==> src/rtl/axis_tx_pkg.sv <==
// Shared types and defaults for the AXI-Stream frame transmitter.
package axis_tx_pkg;

  localparam int DATA_WIDTH = 16;
  localparam int DEPTH      = 4096;
  localparam int SKID_DEPTH = 2;

  typedef enum logic [1:0] {
    ST_IDLE = 2'd0,
    ST_RUN  = 2'd1,
    ST_CSUM = 2'd2,
    ST_DONE = 2'd3
  } tx_state_e;

endpackage

==> src/rtl/axis_skid_buf.sv <==
// Two-entry register FIFO that holds RAM words (plus last flag) in front of the stream port.
module axis_skid_buf
  import axis_tx_pkg::*;
#(
  parameter int DataWidth = DATA_WIDTH
) (
  input  logic                 clk,
  input  logic                 rst,
  input  logic                 push_i,
  input  logic [DataWidth-1:0] push_data_i,
  input  logic                 push_last_i,
  input  logic                 pop_i,
  output logic [DataWidth-1:0] data_o,
  output logic                 last_o,
  output logic                 valid_o,
  output logic [1:0]           occ_o
);

  typedef struct packed {
    logic                 last;
    logic [DataWidth-1:0] data;
  } entry_t;

  entry_t     head_q, head_d, tail_q, tail_d, in_e;
  logic [1:0] occ_q, occ_d;
  logic       pop_eff, push_eff;

  assign pop_eff  = pop_i && (occ_q != 2'd0);
  assign push_eff = push_i && ((occ_q != 2'(SKID_DEPTH)) || pop_eff);
  assign in_e     = '{last: push_last_i, data: push_data_i};

  // NOTE: every always_comb output gets a default first, so no path leaves it unassigned and no latch is inferred.
  always_comb begin
    head_d = head_q;
    tail_d = tail_q;
    occ_d  = occ_q;
    unique case ({push_eff, pop_eff})
      2'b10: begin
        if (occ_q == 2'd0) head_d = in_e;
        else               tail_d = in_e;
        occ_d = occ_q + 2'd1;
      end
      2'b01: begin
        head_d = tail_q;
        occ_d  = occ_q - 2'd1;
      end
      2'b11: begin
        if (occ_q == 2'(SKID_DEPTH)) begin
          head_d = tail_q;
          tail_d = in_e;
        end else begin
          head_d = in_e;
        end
      end
      default: ;
    endcase
  end

  // NOTE: the storage entries are reset as well, because m_data must read 0 straight after reset.
  always_ff @(posedge clk) begin
    if (!rst) begin
      head_q <= '0;
      tail_q <= '0;
      occ_q  <= 2'd0;
    end else begin
      head_q <= head_d;
      tail_q <= tail_d;
      occ_q  <= occ_d;
    end
  end

  assign data_o  = head_q.data;
  assign last_o  = head_q.last;
  assign valid_o = (occ_q != 2'd0);
  assign occ_o   = occ_q;

endmodule

==> src/rtl/axis_frame_tx.sv <==
// Reads frame_len words from sample RAM and streams them as one AXI-Stream frame.
// Define TX_CHECKSUM_EN to append a sum-of-words beat that carries m_last.
module axis_frame_tx
  import axis_tx_pkg::*;
#(
  parameter int DataWidth = DATA_WIDTH,
  parameter int Depth     = DEPTH,
  parameter int AddrWidth = $clog2(Depth),
  parameter int LenWidth  = $clog2(Depth) + 1
) (
  input  logic                 clk,
  input  logic                 rst,
  input  logic                 start,
  input  logic [AddrWidth-1:0] base_addr,
  input  logic [LenWidth-1:0]  frame_len,
  output logic                 busy,
  output logic                 done,
  output logic                 mem_rd_en,
  output logic [AddrWidth-1:0] mem_addr,
  input  logic [DataWidth-1:0] mem_rd_data,
  output logic [DataWidth-1:0] m_data,
  output logic                 m_valid,
  input  logic                 m_ready,
  output logic                 m_last
);

  tx_state_e            state_q, state_d;
  logic                 busy_q, busy_d, done_q, done_d;
  logic [AddrWidth-1:0] addr_q, addr_d;
  logic [LenWidth-1:0]  reads_left_q, reads_left_d;
  logic [LenWidth-1:0]  beats_left_q, beats_left_d;
  logic                 inflight_q, inflight_d;
  logic                 inflight_last_q, inflight_last_d;
`ifdef TX_CHECKSUM_EN
  logic [DataWidth-1:0] csum_q, csum_d;
`endif

  logic                 pop, push, push_last, rd_en, last_beat_hs;
  logic [DataWidth-1:0] push_data;
  logic [1:0]           occ;
  logic [2:0]           credit;

  assign pop          = m_valid && m_ready;
  assign last_beat_hs = (state_q == ST_RUN) && pop && (beats_left_q == LenWidth'(1));

  // Space is counted after this cycle's pop so a steady m_ready keeps one beat per cycle.
  assign credit = {1'b0, occ} + {2'b00, inflight_q} - {2'b00, pop};
  assign rd_en  = (state_q == ST_RUN) && (reads_left_q != '0) && (credit < 3'(SKID_DEPTH));

  always_comb begin
    push      = inflight_q;
    push_data = mem_rd_data;
    push_last = inflight_last_q;
`ifdef TX_CHECKSUM_EN
    push_last = 1'b0;
    if (last_beat_hs) begin
      push      = 1'b1;
      push_data = csum_q;
      push_last = 1'b1;
    end
`endif
  end

  always_comb begin
    state_d         = state_q;
    addr_d          = addr_q;
    reads_left_d    = reads_left_q;
    beats_left_d    = beats_left_q;
    inflight_d      = rd_en;
    inflight_last_d = rd_en && (reads_left_q == LenWidth'(1));
`ifdef TX_CHECKSUM_EN
    csum_d = inflight_q ? csum_q + mem_rd_data : csum_q;
`endif

    if (rd_en) begin
      addr_d       = addr_q + AddrWidth'(1);
      reads_left_d = reads_left_q - LenWidth'(1);
    end
    if (pop && (state_q == ST_RUN)) beats_left_d = beats_left_q - LenWidth'(1);

    unique case (state_q)
      ST_IDLE: begin
        if (start) begin
          addr_d       = base_addr;
          reads_left_d = frame_len;
          beats_left_d = frame_len;
          state_d      = (frame_len == '0) ? ST_DONE : ST_RUN;
`ifdef TX_CHECKSUM_EN
          csum_d = '0;
`endif
        end
      end
      ST_RUN: begin
`ifdef TX_CHECKSUM_EN
        if (last_beat_hs) state_d = ST_CSUM;
`else
        if (last_beat_hs) state_d = ST_DONE;
`endif
      end
`ifdef TX_CHECKSUM_EN
      ST_CSUM: if (pop) state_d = ST_DONE;
`endif
      ST_DONE: state_d = ST_IDLE;
      default: state_d = ST_IDLE;
    endcase

    busy_d = (state_d != ST_IDLE);
    done_d = (state_d == ST_DONE);
  end

  // NOTE: state registers use non-blocking assignments so every flop samples pre-edge values.
  always_ff @(posedge clk) begin
    if (!rst) begin
      state_q         <= ST_IDLE;
      busy_q          <= 1'b0;
      done_q          <= 1'b0;
      addr_q          <= '0;
      reads_left_q    <= '0;
      beats_left_q    <= '0;
      inflight_q      <= 1'b0;
      inflight_last_q <= 1'b0;
`ifdef TX_CHECKSUM_EN
      csum_q          <= '0;
`endif
    end else begin
      state_q         <= state_d;
      busy_q          <= busy_d;
      done_q          <= done_d;
      addr_q          <= addr_d;
      reads_left_q    <= reads_left_d;
      beats_left_q    <= beats_left_d;
      inflight_q      <= inflight_d;
      inflight_last_q <= inflight_last_d;
`ifdef TX_CHECKSUM_EN
      csum_q          <= csum_d;
`endif
    end
  end

  axis_skid_buf #(
    .DataWidth(DataWidth)
  ) u_skid (
    .clk        (clk),
    .rst        (rst),
    .push_i     (push),
    .push_data_i(push_data),
    .push_last_i(push_last),
    .pop_i      (pop),
    .data_o     (m_data),
    .last_o     (m_last),
    .valid_o    (m_valid),
    .occ_o      (occ)
  );

  assign busy      = busy_q;
  assign done      = done_q;
  assign mem_rd_en = rd_en;
  assign mem_addr  = addr_q;

endmodule

==> config.mk <==
export PLATFORM = ihp-sg13g2
export DESIGN_NAME = axis_frame_tx
export DESIGN_NICKNAME = d
export VERILOG_FILES = /design/src/rtl/axis_tx_pkg.sv /design/src/rtl/axis_skid_buf.sv /design/src/rtl/axis_frame_tx.sv
export SDC_FILE = /design/constraint.sdc
export NUM_CORES = 1
export LEC_CHECK = 0
export BUFFER_PORTS_ARGS = -buffer_cell sg13g2_buf_2
export CAP_MARGIN = 25
export CELL_PAD_IN_SITES_DETAIL_PLACEMENT = 2
export CELL_PAD_IN_SITES_GLOBAL_PLACEMENT = 2
export CORE_AREA = 20 20 163 166
export CTS_BUF_LIST = sg13g2_buf_16
export CTS_CLUSTER_DIAMETER = 50
export DETAILED_ROUTE_END_ITERATION = 8
export DIE_AREA = 0 0 183 186
export PLACE_DENSITY_LB_ADDON = 0.25
export SLEW_MARGIN = 20
export SYNTH_ARGS = -nofsm -noshare
export SYNTH_HDL_FRONTEND = slang
export SYNTH_SLANG_ARGS = --single-unit
==> constraint.sdc <==
create_clock -name clk -period 1.5 [get_ports clk]
set_input_delay 0.3 -clock clk [delete_from_list [all_inputs] [get_ports clk]]
set_output_delay 0.3 -clock clk [all_outputs]
set_load 0.02 [all_outputs]
After elaboration in Yosys (flattened, before gate mapping)
Cells that the tools add are included.
{"block": "totals", "register_bits": 80, "in_bits": 45, "output_inout_bits": 33, "word_cells": 73}
{"block": "op_classes", "addsub": 7, "magnitude_cmp": 1, "eq_ne": 12, "muxes": 20, "reduce_logical": 20}
{"operator": "13-bit two-way mux", "n": 6}
{"operator": "17-bit two-way mux", "n": 4}
{"operator": "17-bit case mux with 3 select lines", "n": 1}
{"operator": "12-bit two-way mux", "n": 3}
{"operator": "17-bit case mux with 2 select lines", "n": 1}
{"operator": "13-bit by 1-bit == test with 1-bit output (second input constant)", "n": 2}
{"operator": "13-bit by 1-bit subtractor with 13-bit output (second input constant)", "n": 2}
{"operator": "13-bit zero test", "n": 1}
{"operator": "13-bit nonzero test", "n": 1}
{"operator": "12-bit by 1-bit adder with 12-bit output (second input constant)", "n": 1}
{"operator": "2-bit == test (second input constant)", "n": 4}
{"operator": "1-bit logical AND", "n": 8}
{"operator": "2-bit case mux with 2 select lines", "n": 2}
{"operator": "2-bit nonzero test", "n": 4}
{"operator": "2-bit two-way mux", "n": 3}
{"operator": "2-bit by 1-bit == test with 1-bit output (second input constant)", "n": 2}
{"operator": "2-bit zero test", "n": 2}
{"operator": "2-bit by 1-bit inequality test with 1-bit output (second input constant)", "n": 2}
{"operator": "2-bit inequality test (second input constant)", "n": 2}
{"operator": "2-bit by 1-bit adder with 3-bit output", "n": 1}
{"operator": "3-bit by 2-bit < comparator with 1-bit output (second input constant)", "n": 1}
{"operator": "3-bit AND reduction", "n": 1}
{"operator": "3-bit nonzero test", "n": 1}
{"operator": "3-bit by 1-bit subtractor with 3-bit output", "n": 1}
{"operator": "other kinds (4)", "n": 4}

Depth between registers and ports, before layout
Gate-level depths: netlist of run 1.
{"block": "depth", "depth_word": 8, "depth_mapped": 9}

Modules after synthesis
A second synthesis of run 1 with hierarchy kept.
{"block": "hier_totals", "cells_unflattened": 449, "hier_area_um2": 7607.7}
{"module": "axis_frame_tx", "n_inst": 1, "cells_per_inst": 255, "area_per_inst_um2": 4220.2}
{"module": "axis_skid_buf", "n_inst": 1, "cells_per_inst": 194, "area_per_inst_um2": 3387.5}

Least setup slack after synthesis of run 1
No wires, ideal clock.
{"block": "synth_path", "path_kind": "in2reg", "from": "input m_ready", "to": "register addr_q[5], in the netlist mem_addr[5]", "t_arrival_ns": 1.110, "slack_ns": 0.266, "path_stages": 7, "n_path_buf": 1, "cell_sequence": "nor2b_2 > o21ai_1 > a221oi_1 > buf_4 > nand4_1 > xor2_1 > a21oi_1"}
{"block": "synth_between", "elab_chain_cells": 7}
{"item": "from (decl)", "line_no": "axis_frame_tx.sv:23", "rtl": "input logic m_ready,"}
{"item": "1-bit logical AND (*)", "line_no": "axis_frame_tx.sv:43", "rtl": "assign pop = m_valid && m_ready;"}
{"item": "3-bit by 1-bit subtractor with 3-bit output (*)", "line_no": "axis_frame_tx.sv:47", "rtl": "assign credit = {1'b0, occ} + {2'b00, inflight_q} - {2'b00, pop};"}
{"item": "3-bit by 2-bit < comparator with 1-bit output (*)", "line_no": "axis_frame_tx.sv:48", "rtl": "assign rd_en = (state_q == ST_RUN) && (reads_left_q != '0) && (credit < 3'(SKID_DEPTH));"}
{"item": "1-bit logical AND (*)", "line_no": "axis_frame_tx.sv:48"}
{"item": "12-bit two-way mux (*)", "line_no": "axis_frame_tx.sv:75", "rtl": "if (rd_en) begin"}
{"item": "12-bit two-way mux", "line_no": "axis_frame_tx.sv:83", "rtl": "if (start) begin"}
{"item": "12-bit two-way mux (*)", "line_no": "axis_frame_tx.sv:81", "rtl": "unique case (state_q)"}
{"item": "to (signal assigned)", "line_no": "axis_frame_tx.sv:129", "rtl": "addr_q <= addr_d;"}
{"item": "to (decl)", "line_no": "axis_frame_tx.sv:29", "rtl": "logic [AddrWidth-1:0] addr_q, addr_d;"}
Every way passes the cells marked *; elsewhere a longest branch is shown, timed or not.
A chain may end at the register's enable or synchronous reset.

Worst setup path after layout of run 1
{"block": "layout_path", "from": "register reads_left_q[2]", "to": "output mem_rd_en"}
{"block": "layout_between", "elab_chain_cells": 3}
{"item": "from (decl)", "line_no": "axis_frame_tx.sv:30", "rtl": "logic [LenWidth-1:0] reads_left_q, reads_left_d;"}
{"item": "from (signal assigned)", "line_no": "axis_frame_tx.sv:130", "rtl": "reads_left_q <= reads_left_d;"}
{"item": "13-bit nonzero test", "line_no": "axis_frame_tx.sv:48"}
{"item": "1-bit logical AND (2 in series)", "line_no": "axis_frame_tx.sv:48"}
{"item": "to (decl)", "line_no": "axis_frame_tx.sv:18", "rtl": "output logic mem_rd_en,"}
Every way passes these cells.

==> flow_summary.toml, run 1 <==
[floorplan]
start_util_pct = 37.3
die_h_um = 186
ios = 78
num_rows = 37
num_tap_cells = 0
core_area_sq_mm = 0.0199
die-area_sq_mm = 0.0340
die_x_um = 183

[routing]
ant_nets = 0
dr.pass1.iters = 4
drt_iter0_markers = 157
wl_metal4_um = 163
drt-vias-per-instance = 5.61
wl_per_cell_um = 27.1
wl_metal2_um = 10400
dr_total_vias = 3716
wl_metal3_um = 7370
drt-total-wl_um = 17900
drcViolationCount = 0

[cts]
clk_pin_slew_ns = 0.02
cts.sinks = 78
clk_path_buf_depth = 2
ctsHoldBuffers = 0
clkLatencyLatePin_ns = 0.22
root_buffer = "buf_16"
cts_max_level = 4
cts_tree = "done"
numCtsBuffers = 17

[layout]
area_growth_pct = 31.3
final_layout_size_suffix_gt1_share_pct = 19.9
final_cell_count_no_fill = 662
n_antenna_cell = 0
n_fill_cell = 1304
nets = 707
final_common_cell = "buf_2"
final_area_sq_mm = 0.00977
layout_common_cells = "buf_2, tiehi, dfrbpq_1"

[placed_design]
dp.cells = 626
io_buffers = 77
hpwl_um = 13700
place_area_sq_mm = 0.00876
routabilityCongestion = 0.524
place_ws_ns = 0.000885

[yosys]
yosysTopAreaCellShare_pct = 51.3
synth_area_sq_mm = 0.00744
yosysWarnings = 1
avgSynthCellArea_sq_um = 16.3
ys_types = 34
syn_inst = 458
synth.area.top_cells = "dfrbpq_1, a21oi_1, o21ai_1"
ys_seq_area_share_pct = 51.3
yosys.area.top_type = "dfrbpq_1"
ys_seq_elements = 78

[worst_setup_path]
crit_family = "simple AND/OR/NAND/NOR gates"
cp-endpoint = "mem_rd_en"
critPathBufInv = 3
critPathKind = "flip-flop to primary output"
start_kind = "flip-flop"
worst-path-max-fanout = 4
crit_start = "reads_left_q[2]$_SDFF_PN0_"
cp.arrival_ns = 1.19
max_stage_delay_ns = 0.23
worstPathCellList = "nor4_2, and2_2, a221oi_1, buf_2, buf_8, buf_16"
critPathSlowestCell = "nor4_2"
cp.depth = 6
worstSetupEndpointType = "primary output"
r2r-start = "reads_left_q[8]$_SDFF_PN0_"
worstReg2RegEnd = "mem_addr[9]$_SDFF_PN0_"
required_ns = 1.20
reg2reg_slack_ns = 0.06
r2r_cells = 9

[timing]
finalHoldViolCount = 0
finalSetupViolCount = 0
worstMarginPinSlew_ns = 0.403
setup_slack_ns = 0.00858
rsz0062_at_grt = "true"
fanout_violations = 1
slew_violations = 0
fmax_mhz = 671
fin_crit_ns = 1.49
finClkSkew_ns = 0.0152
timing.final.crit_share_pct = 99.4
slew_headroom_pct = 83.9

[power]
power_per_cell_area_mw_per_mm2 = 612
p_leak_nw = 670
vdd_ir_drop_max_uv = 6520

[worst_hold_path]
worstHoldPathCells = 3
min_path_type = "input pin to flip-flop"

[job]
drv_cap = 0

[global_routing]
grt_pass1_vias = 4106
grt_antenna_before_repair = 0
grt_max_degree = 17
grt_pass1_wl_um = 27500
grt_usage_pct = 7.08
overflow = 0

[run_status]
failed_checks = "max-fanout violations"
status = "finished, violations left"
## sequential cells by signal (all words and copies together), names as in the netlist, 2 cells and up
register       cells
beats_left_q      13
u_skid.data_o     16
u_skid.tail_q     17
mem_addr          12
u_skid.occ_o       2
reads_left_q      13
## worst min-delay path by stage
stage / end / slack, ns / startpoint
global placement: u_skid.tail_q[16]$_SDFFE_PN0P_ / 0.28 / inflight_last_q$_SDFF_PN0_
CTS: u_skid.tail_q[12]$_SDFFE_PN0P_ / 0.25 / mem_rd_data[12]
global route: u_skid.tail_q[3]$_SDFFE_PN0P_ / 0.24 / mem_rd_data[3]
detailed placement: u_skid.tail_q[14]$_SDFFE_PN0P_ / 0.30 / u_skid.tail_q[14]$_SDFFE_PN0P_
floorplan: u_skid.tail_q[16]$_SDFFE_PN0P_ / 0.27 / inflight_last_q$_SDFF_PN0_
finish: u_skid.tail_q[3]$_SDFFE_PN0P_ / 0.27 / mem_rd_data[3]
## per-stage QoR
stage          setup TNS, ns  utilization [%]  power (mW)  hold slack (ns)
2_1_floorplan              0                -        3.40            0.274
3_3_place_gp               0             43.9        3.59            0.283
3_5_place_dp               0             43.9        3.62            0.298
4_1_cts                    0             48.2        5.99            0.254
5_1_grt               -0.148             49.0        6.19            0.241
6_report                   0             49.0        5.99            0.265
## Yosys cell counts
library cell	number
dfrbpq_1	78
nand2b_1	36
buf_4	2
and3_1	3
or3_1	1
buf_2	6
tiehi	1
o21ai_1	48
a221oi_1	2
nor3_2	2
or4_1	2
buf_1	22
nand2_1	45
xnor2_1	18
inv_1	9
nand3_1	27
nor4_1	9
nor2b_1	2
a21o_1	3
a21oi_1	56
xor2_1	12
buf_8	1
and4_1	1
or2_1	3
buf_16	1
nand4_1	5
a21oi_2	2
nor2_1	31
a22oi_1	1
and2_1	6
nor3_1	15
nor2b_2	3
nor4_2	3
nand3b_1	2
## repair_timing
action | CTS | global route
setup endpoints to repair | 1 | 17
setup buffers | 8 | 11
pin swaps | 2 | 7
hold endpoints to repair | 0 | 0
resized for setup | 2 | 19
## power breakdown
part	internal (mW)	switching, mW
combinational	0.247	0.345
clock	1.64	0.690
sequential	2.99	0.0771
total	4.87	1.11
## kinds of logic (layout without fill, tap and decap cells)
| family | after synthesis | after routing | synth area share, % |
|---|---|---|---|
| AO/OA/AOI/OAI | 112 | 112 | 14.1 |
| buffers and inverters | 41 | 168 | 4.85 |
| AND/OR/NAND/NOR | 196 | 196 | 23.7 |
| flip-flops | 78 | 78 | 51.3 |
| other | 1 | 78 | 0.0975 |
| XOR/XNOR | 30 | 30 | 5.85 |
## per-layer routing
layer | up-vias | GRT usage, % | part of all wire, %
Metal5 | - | 0 | 0
Metal4 | 0 | 0 | 0.91
Metal3 | 33 | 10.4 | 41
Metal2 | 1715 | 19.0 | 58
Metal1 | 1968 | - | -
## area by class of cell
| type | instances | area, sq um | area share (%) |
|---|---|---|---|
| timing repair buffer | 140 | 1250 | 12.8 |
| inverter | 9 | 50.8 | 0.520 |
| multi-input combinational | 338 | 3290 | 33.7 |
| tie | 78 | 566 | 5.79 |
| clock inverter | 2 | 10.9 | 0.111 |
| sequential | 78 | 3830 | 39.2 |
| clock buffer | 17 | 771 | 7.89 |
## worst min-delay path: cells and delay by family
family	cells	cell delay (ns)
and+or+nand+nor	1	0.03
AOI/OAI and AO/OA	1	0.05
buffers and inverters	1	0.06
Power figures use the tool's default switching activity.
==> run 2: changes to the inputs <==
--- a/config.mk
+++ b/config.mk
@@ -9,12 +9,12 @@
 export CAP_MARGIN = 25
 export CELL_PAD_IN_SITES_DETAIL_PLACEMENT = 2
 export CELL_PAD_IN_SITES_GLOBAL_PLACEMENT = 2
-export CORE_AREA = 20 20 163 166
+export CORE_AREA = 20 20 172 175
 export CTS_BUF_LIST = sg13g2_buf_16
 export CTS_CLUSTER_DIAMETER = 50
 export DETAILED_ROUTE_END_ITERATION = 8
-export DIE_AREA = 0 0 183 186
-export PLACE_DENSITY_LB_ADDON = 0.25
+export DIE_AREA = 0 0 192 195
+export PLACE_DENSITY = 0.8
 export SLEW_MARGIN = 20
 export SYNTH_ARGS = -nofsm -noshare
 export SYNTH_HDL_FRONTEND = slang
==> constraint.sdc (replaced) <==
create_clock -name clk -period 1.2 [get_ports clk]
set_input_delay 0.24 -clock clk [delete_from_list [all_inputs] [get_ports clk]]
set_output_delay 0.24 -clock clk [all_outputs]
set_load 0.02 [all_outputs]
==> flow_summary.toml, run 2 (same netlist as run 1, synthesis figures left out) <==
[timing]
rsz0062_at_grt = "true"
finalHoldViolCount = 0
holdWs_ns = 0.205
finalSetupViolCount = 31
finClkSkew_ns = 0.00460
fin_crit_ns = 1.40
timing.final.crit_share_pct = 117
fanout_violations = 1
worstMarginPinSlew_ns = 0.293
slew_headroom_pct = 88.3
fmax_mhz = 714
slew_violations = 0
setup_slack_ns = -0.201
setup_tns_ns = -1.94

[placed_design]
hpwl_um = 14500
place_ws_ns = -0.173
io_buffers = 77
routabilityCongestion = 0.524

[floorplan]
die-area_sq_mm = 0.0374
core_area_sq_mm = 0.0229
num_tap_cells = 0
die_x_um = 192
ios = 78
die_h_um = 195
start_util_pct = 32.5
num_rows = 40

[run_status]
status = "finished, violations left"
failed_checks = "max-fanout violations, negative setup slack"

[layout]
top_register = "u_skid.tail_q"
layout_common_cells = "buf_2, tiehi, dfrbpq_1"
final_layout_size_suffix_gt1_share_pct = 26.0
nets = 758
seqCellArea_sq_mm = 0.00383
n_antenna_cell = 0
final_common_cell = "buf_2"
area_growth_pct = 44.8
n_fill_cell = 1486
largest_reg_flops = 17
multi_input_area_sq_mm = 0.00341

[global_routing]
grt_pass1_wl_um = 29700
grt_max_degree = 17
grt_pass1_vias = 4260
grt_usage_pct = 6.95
overflow = 0
grt_use_metal4_pct = 0.0587
grt_util_metal3_pct = 9.80
busiest_layer = "Metal2"
grt_antenna_before_repair = 0
grtUsagemetal2_pct = 18.9

[worst_setup_path]
required_ns = 1.29
critPathKind = "flip-flop to flip-flop"
max_stage_delay_ns = 0.19
worstReg2RegEnd = "reads_left_q[8]$_SDFF_PN0_"
critPathSlowestCell = "dfrbpq_2"
cp-endpoint = "reads_left_q[8]$_SDFF_PN0_"
worstPathCellList = "buf_8, inv_4, o21ai_1, buf_1, buf_2, a21o_2, buf_1, buf_2, nor3_2, xnor2_1, a21oi_1"
worstSetupEndpointType = "flip-flop"
crit_start = "u_skid.occ_o[1]$_SDFFE_PN0P_"
reg2reg_slack_ns = -0.20
cp.arrival_ns = 1.49
r2r_cells = 11
r2r-start = "u_skid.occ_o[1]$_SDFFE_PN0P_"
worst-path-max-fanout = 4
start_kind = "flip-flop"

[routing]
ant_nets = 0
dr.pass1.iters = 4
dr_total_vias = 3938
wl_per_cell_um = 27.2
drt-vias-per-instance = 5.42
drcViolationCount = 0
drt_iter0_markers = 157
drt-total-wl_um = 19800

[cts]
clk_path_buf_depth = 2
clk_pin_slew_ns = 0.03
root_buffer = "buf_16"
cts_max_level = 4
clkLatencyLatePin_ns = 0.22
numCtsBuffers = 17
cts_tree = "done"
cts.sinks = 78

[power]
p_comb_share_pct = 11.9
p_seq_share_pct = 49.2
vdd_ir_drop_max_uv = 17900
switching_power_mw = 1.53
p_sw_share_pct = 19.7
intPower_mw = 6.23
p_leak_nw = 818
power_per_cell_area_mw_per_mm2 = 721
pwr-share-clk_pct = 39.0

[job]
drv_cap = 0

[worst_hold_path]
min_path_type = "input pin to flip-flop"
worstHoldPathCells = 3
run 2: cell types whose count changed in the layout (fill, tap and decap cells not counted), sizes merged:
cell | previous run | this run
inv | 11 | 24
buf | 157 | 208
run 2: critical path, delay by kind of cell (launching register included):
family,cells,cell delay [ns]
buffers and inverters,6,0.46
xor gates and xnor gates,1,0.14
AOI/OAI and AO/OA,3,0.34
and+or+nand+nor,1,0.13
DFF,1,0.19
run 2: how the worst min path moves through the flow:
stage | from | slack [ns] | endpoint
after detailed placement | u_skid.tail_q[10]$_SDFFE_PN0P_ | 0.30 | u_skid.tail_q[10]$_SDFFE_PN0P_
after global routing | mem_rd_data[2] | 0.18 | u_skid.tail_q[2]$_SDFFE_PN0P_
after CTS | mem_rd_data[2] | 0.18 | u_skid.tail_q[2]$_SDFFE_PN0P_
after floorplan | inflight_last_q$_SDFF_PN0_ | 0.27 | u_skid.tail_q[16]$_SDFFE_PN0P_
final | mem_rd_data[13] | 0.21 | u_skid.tail_q[13]$_SDFFE_PN0P_
after global placement | inflight_last_q$_SDFF_PN0_ | 0.29 | u_skid.tail_q[16]$_SDFFE_PN0P_
run 2: routing by layer:
metal	routed length, um	up-vias
Metal1	-	2087
Metal2	12000	1813
Metal3	7590	38
Metal4	198	0
Metal5	0	-
run 2: final cells by class:
type                            count  area share (%)
Tie cell                           78            5.25
Clock inverter                     15           0.758
Inverter                            9           0.556
Multi-Input combinational cell    338            31.6
Sequential cell                    78            35.6
Clock buffer                       17            7.15
Timing Repair Buffer              191            19.1
run 2: what timing repair did:
action / 4_1_cts / 5_1_grt
setup buffers: 11 / 16
cloned: 0 / 0
pin swaps: 10 / 60
hold buffers: 0 / 0
setup endpoints to repair: 38 / 70
gates resized for setup: 18 / 58
run 2: through the flow:
step           util [%]  instance area (sq um)  total power, mW  instances
2_1_floorplan         -                   8010             4.26        535
3_3_place_gp       40.4                   9260             4.58        670
3_5_place_dp       40.4                   9260             4.62        670
4_1_cts            45.1                  10400             7.71        712
5_1_grt            47.0                  10800             7.99        726
6_report           47.0                  10800             7.77        726
run 2: power groups by stage:
stage / clock network [mW] / registers [mW] / logic, mW
floorplan: 0 / 3.88 / 0.374
global placement: 0 / 3.83 / 0.744
detailed placement: 0 / 3.84 / 0.774
CTS: 3.06 / 3.82 / 0.833
global route: 3.15 / 3.83 / 1.01
finish: 3.03 / 3.82 / 0.922
==> run 3: changes to the inputs <==
--- a/config.mk
+++ b/config.mk
@@ -9,13 +9,14 @@
 export CAP_MARGIN = 25
 export CELL_PAD_IN_SITES_DETAIL_PLACEMENT = 2
 export CELL_PAD_IN_SITES_GLOBAL_PLACEMENT = 2
-export CORE_AREA = 20 20 172 175
+export CORE_AREA = 20 20 171 174
 export CTS_BUF_LIST = sg13g2_buf_16
 export CTS_CLUSTER_DIAMETER = 50
 export DETAILED_ROUTE_END_ITERATION = 8
-export DIE_AREA = 0 0 192 195
-export PLACE_DENSITY = 0.8
+export DIE_AREA = 0 0 191 194
+export PLACE_DENSITY = 0.81
 export SLEW_MARGIN = 20
 export SYNTH_ARGS = -nofsm -noshare
 export SYNTH_HDL_FRONTEND = slang
+export SYNTH_HIERARCHICAL = 1
 export SYNTH_SLANG_ARGS = --single-unit
==> flow_summary.toml, run 3 <==
[run_status]
status = "finished, violations left"
failed_checks = "max-fanout violations, negative setup slack"

[floorplan]
core_area_sq_mm = 0.0228
num_tap_cells = 0
start_util_pct = 33.4
die_h_um = 194
num_rows = 40
die-area_sq_mm = 0.0371
ios = 78
die_x_um = 191

[cts]
clkLatencyLatePin_ns = 0.22
clk_path_buf_depth = 2
cts.sinks = 78
root_buffer = "buf_16"
clk_pin_slew_ns = 0.02
ctsHoldBuffers = 0
cts_tree = "done"
cts_max_level = 4
numCtsBuffers = 17

[power]
p_comb_share_pct = 12.0
p_seq_share_pct = 49.7
p_sw_share_pct = 19.2
intPower_mw = 6.19
switching_power_mw = 1.47
vdd_ir_drop_max_uv = 7410
power_per_cell_area_mw_per_mm2 = 700
power.total_mw = 7.66
p_leak_nw = 805
pwr-share-clk_pct = 38.3

[yosys]
synth_area_sq_mm = 0.00761
yosysTopAreaCellShare_pct = 50.2
avgSynthCellArea_sq_um = 16.9
ys_types = 40
yosys.area.top_type = "dfrbpq_1"
syn_inst = 449
ys_seq_area_share_pct = 50.2
ys.flop_type = "dfrbpq_1"
synth_common_cells = "a21oi_1, dfrbpq_1, o21ai_1"
synth.area.top_cells = "dfrbpq_1, a21oi_1, o21ai_1"
ys_seq_elements = 78
yosysWarnings = 4

[placed_design]
place_area_sq_mm = 0.00923
routabilityCongestion = 0.528
hpwl_um = 14700
io_buffers = 77

[timing]
worstMarginPinSlew_ns = 0.253
finalSetupViolCount = 69
fmax_mhz = 698
rsz0062_at_grt = "true"
timing.final.crit_share_pct = 119
setup_tns_ns = -6.65
slew_violations = 0
finClkSkew_ns = 0.00850
fin_crit_ns = 1.43
finalHoldViolCount = 0
slew_headroom_pct = 89.9
fanout_violations = 1
setup_slack_ns = -0.232

[layout]
final_layout_size_suffix_gt1_share_pct = 29.7
seqCellArea_sq_mm = 0.00383
multi_input_area_sq_mm = 0.00346
n_fill_cell = 1470
n_antenna_cell = 0
nets = 758
area_growth_pct = 43.7
final_area_sq_mm = 0.0109
top_register = "u_skid/tail_q"
final_common_cell = "buf_2"
layout_common_cells = "buf_2, tiehi, dfrbpq_1"
largest_reg_flops = 17

[worst_setup_path]
worstSetupEndpointType = "flip-flop"
cp.arrival_ns = 1.49
r2r-start = "u_skid/occ_o[0]$_SDFFE_PN0P_"
critPathKind = "flip-flop to flip-flop"
start_kind = "flip-flop"
crit_start = "u_skid/occ_o[0]$_SDFFE_PN0P_"
worst-path-max-fanout = 7
reg2reg_slack_ns = -0.23
required_ns = 1.26

[global_routing]
grt_usage_pct = 7.21
grt_antenna_before_repair = 0
overflow = 0
grt_pass1_vias = 4374
grt_pass1_wl_um = 29900
grt_max_degree = 17

[routing]
ant_nets = 0
wl_metal4_um = 213
wl_per_cell_um = 29.2
wl_metal2_um = 12500
dr.pass1.iters = 4
wl_metal3_um = 8120
drcViolationCount = 0
drt_iter0_markers = 164
drt-total-wl_um = 20800
dr_total_vias = 4032
drt-vias-per-instance = 5.65

[worst_hold_path]
min_path_type = "input pin to flip-flop"
min_from = "mem_rd_data[3]"

[job]
drv_cap = 0
-- run 3: changes by cell type after synthesis, moves of 3 or more --
cell / delta
nand2b_1: -30
buf_2: -4
buf_1: -11
nand3_1: -4
nor3_1: -5
buf_8: +10
a21oi_1: +22
xor2_1: +3
nand4_1: +3
mux2_1: +4
nor2b_2: -3
o21ai_1: +14
xnor2_1: -5
nor2_1: -11
-- run 3: final timing paths --
path	endpoint	depth (start not counted)
max	u_skid/tail_q[10]$_SDFFE_PN0P_	12
min	u_skid/data_o[3]$_SDFFE_PN0P_	3
max reg2reg	u_skid/tail_q[10]$_SDFFE_PN0P_	12
min reg2reg	u_skid/tail_q[16]$_SDFFE_PN0P_	2
-- run 3: area by class of cell --
| class | count | share of cell area (%) |
|---|---|---|
| clock buffers | 17 | 7.05 |
| inverters | 11 | 0.780 |
| multi-input cells | 329 | 31.7 |
| tie cells | 78 | 5.18 |
| repair buffers | 198 | 20.2 |
| clock inverters | 2 | 0.0996 |
| flip-flops and latches | 78 | 35.0 |
-- run 3: logic make-up (layout without fill, tap and decap cells) --
group	Yosys count	after routing	synth area share, %
AND/OR/NAND/NOR	150	150	17.9
multiplexers	5	5	1.22
other	2	78	0.191
XOR/XNOR	28	28	5.34
buffers and inverters	40	228	7.42
flip-flops	78	78	50.2
AO/OA/AOI/OAI	146	146	17.7
-- run 3: stage by stage --
stage                     util, %  setup WS (ns)  std cells  hold WS [ns]
after global placement       40.5         -0.129        665         0.281
after floorplan                 -         -0.103        525         0.268
after detailed placement     40.5         -0.275        665         0.288
after CTS                    45.8         -0.256        695         0.187
after global routing         48.0         -0.346        713         0.200
final                        48.0         -0.232        713         0.208
-- run 3: critical path, cell delays in order (launching register included) --
cell and delay (ns):
dfrbpq_2 0.19, nor2_2 0.05, inv_4 0.03, nand2_2 0.08, buf_1 0.09, buf_2 0.08, inv_4 0.04, nand3b_1 0.10
a21oi_2 0.15, buf_8 0.14, buf_8 0.08, nand3_1 0.14, o21ai_1 0.11
-- run 3: repair_timing --
| action | in CTS | in global routing |
|---|---|---|
| gates resized for setup | 59 | 49 |
| setup endpoints to repair | 47 | 75 |
| endpoints found under the hold margin | 0 | 0 |
| gates cloned | 0 | 0 |
| pin swaps | 57 | 27 |
| setup buffers | 23 | 20 |
-- run 3: power by group through the flow --
stage / sequential [mW] / clock, mW / combinational [mW]
after global routing: 3.82 / 3.08 / 1.01
after floorplan: 3.87 / 0 / 0.403
after detailed placement: 3.83 / 0 / 0.755
final: 3.81 / 2.93 / 0.920
after CTS: 3.80 / 2.97 / 0.840
after global placement: 3.82 / 0 / 0.720
-- run 3: routing by layer --
layer	GRT usage [%]	part of all wire, %
Metal2	19.6	60
Metal3	10.3	39
Metal4	0.0993	1.0
Metal5	0	0
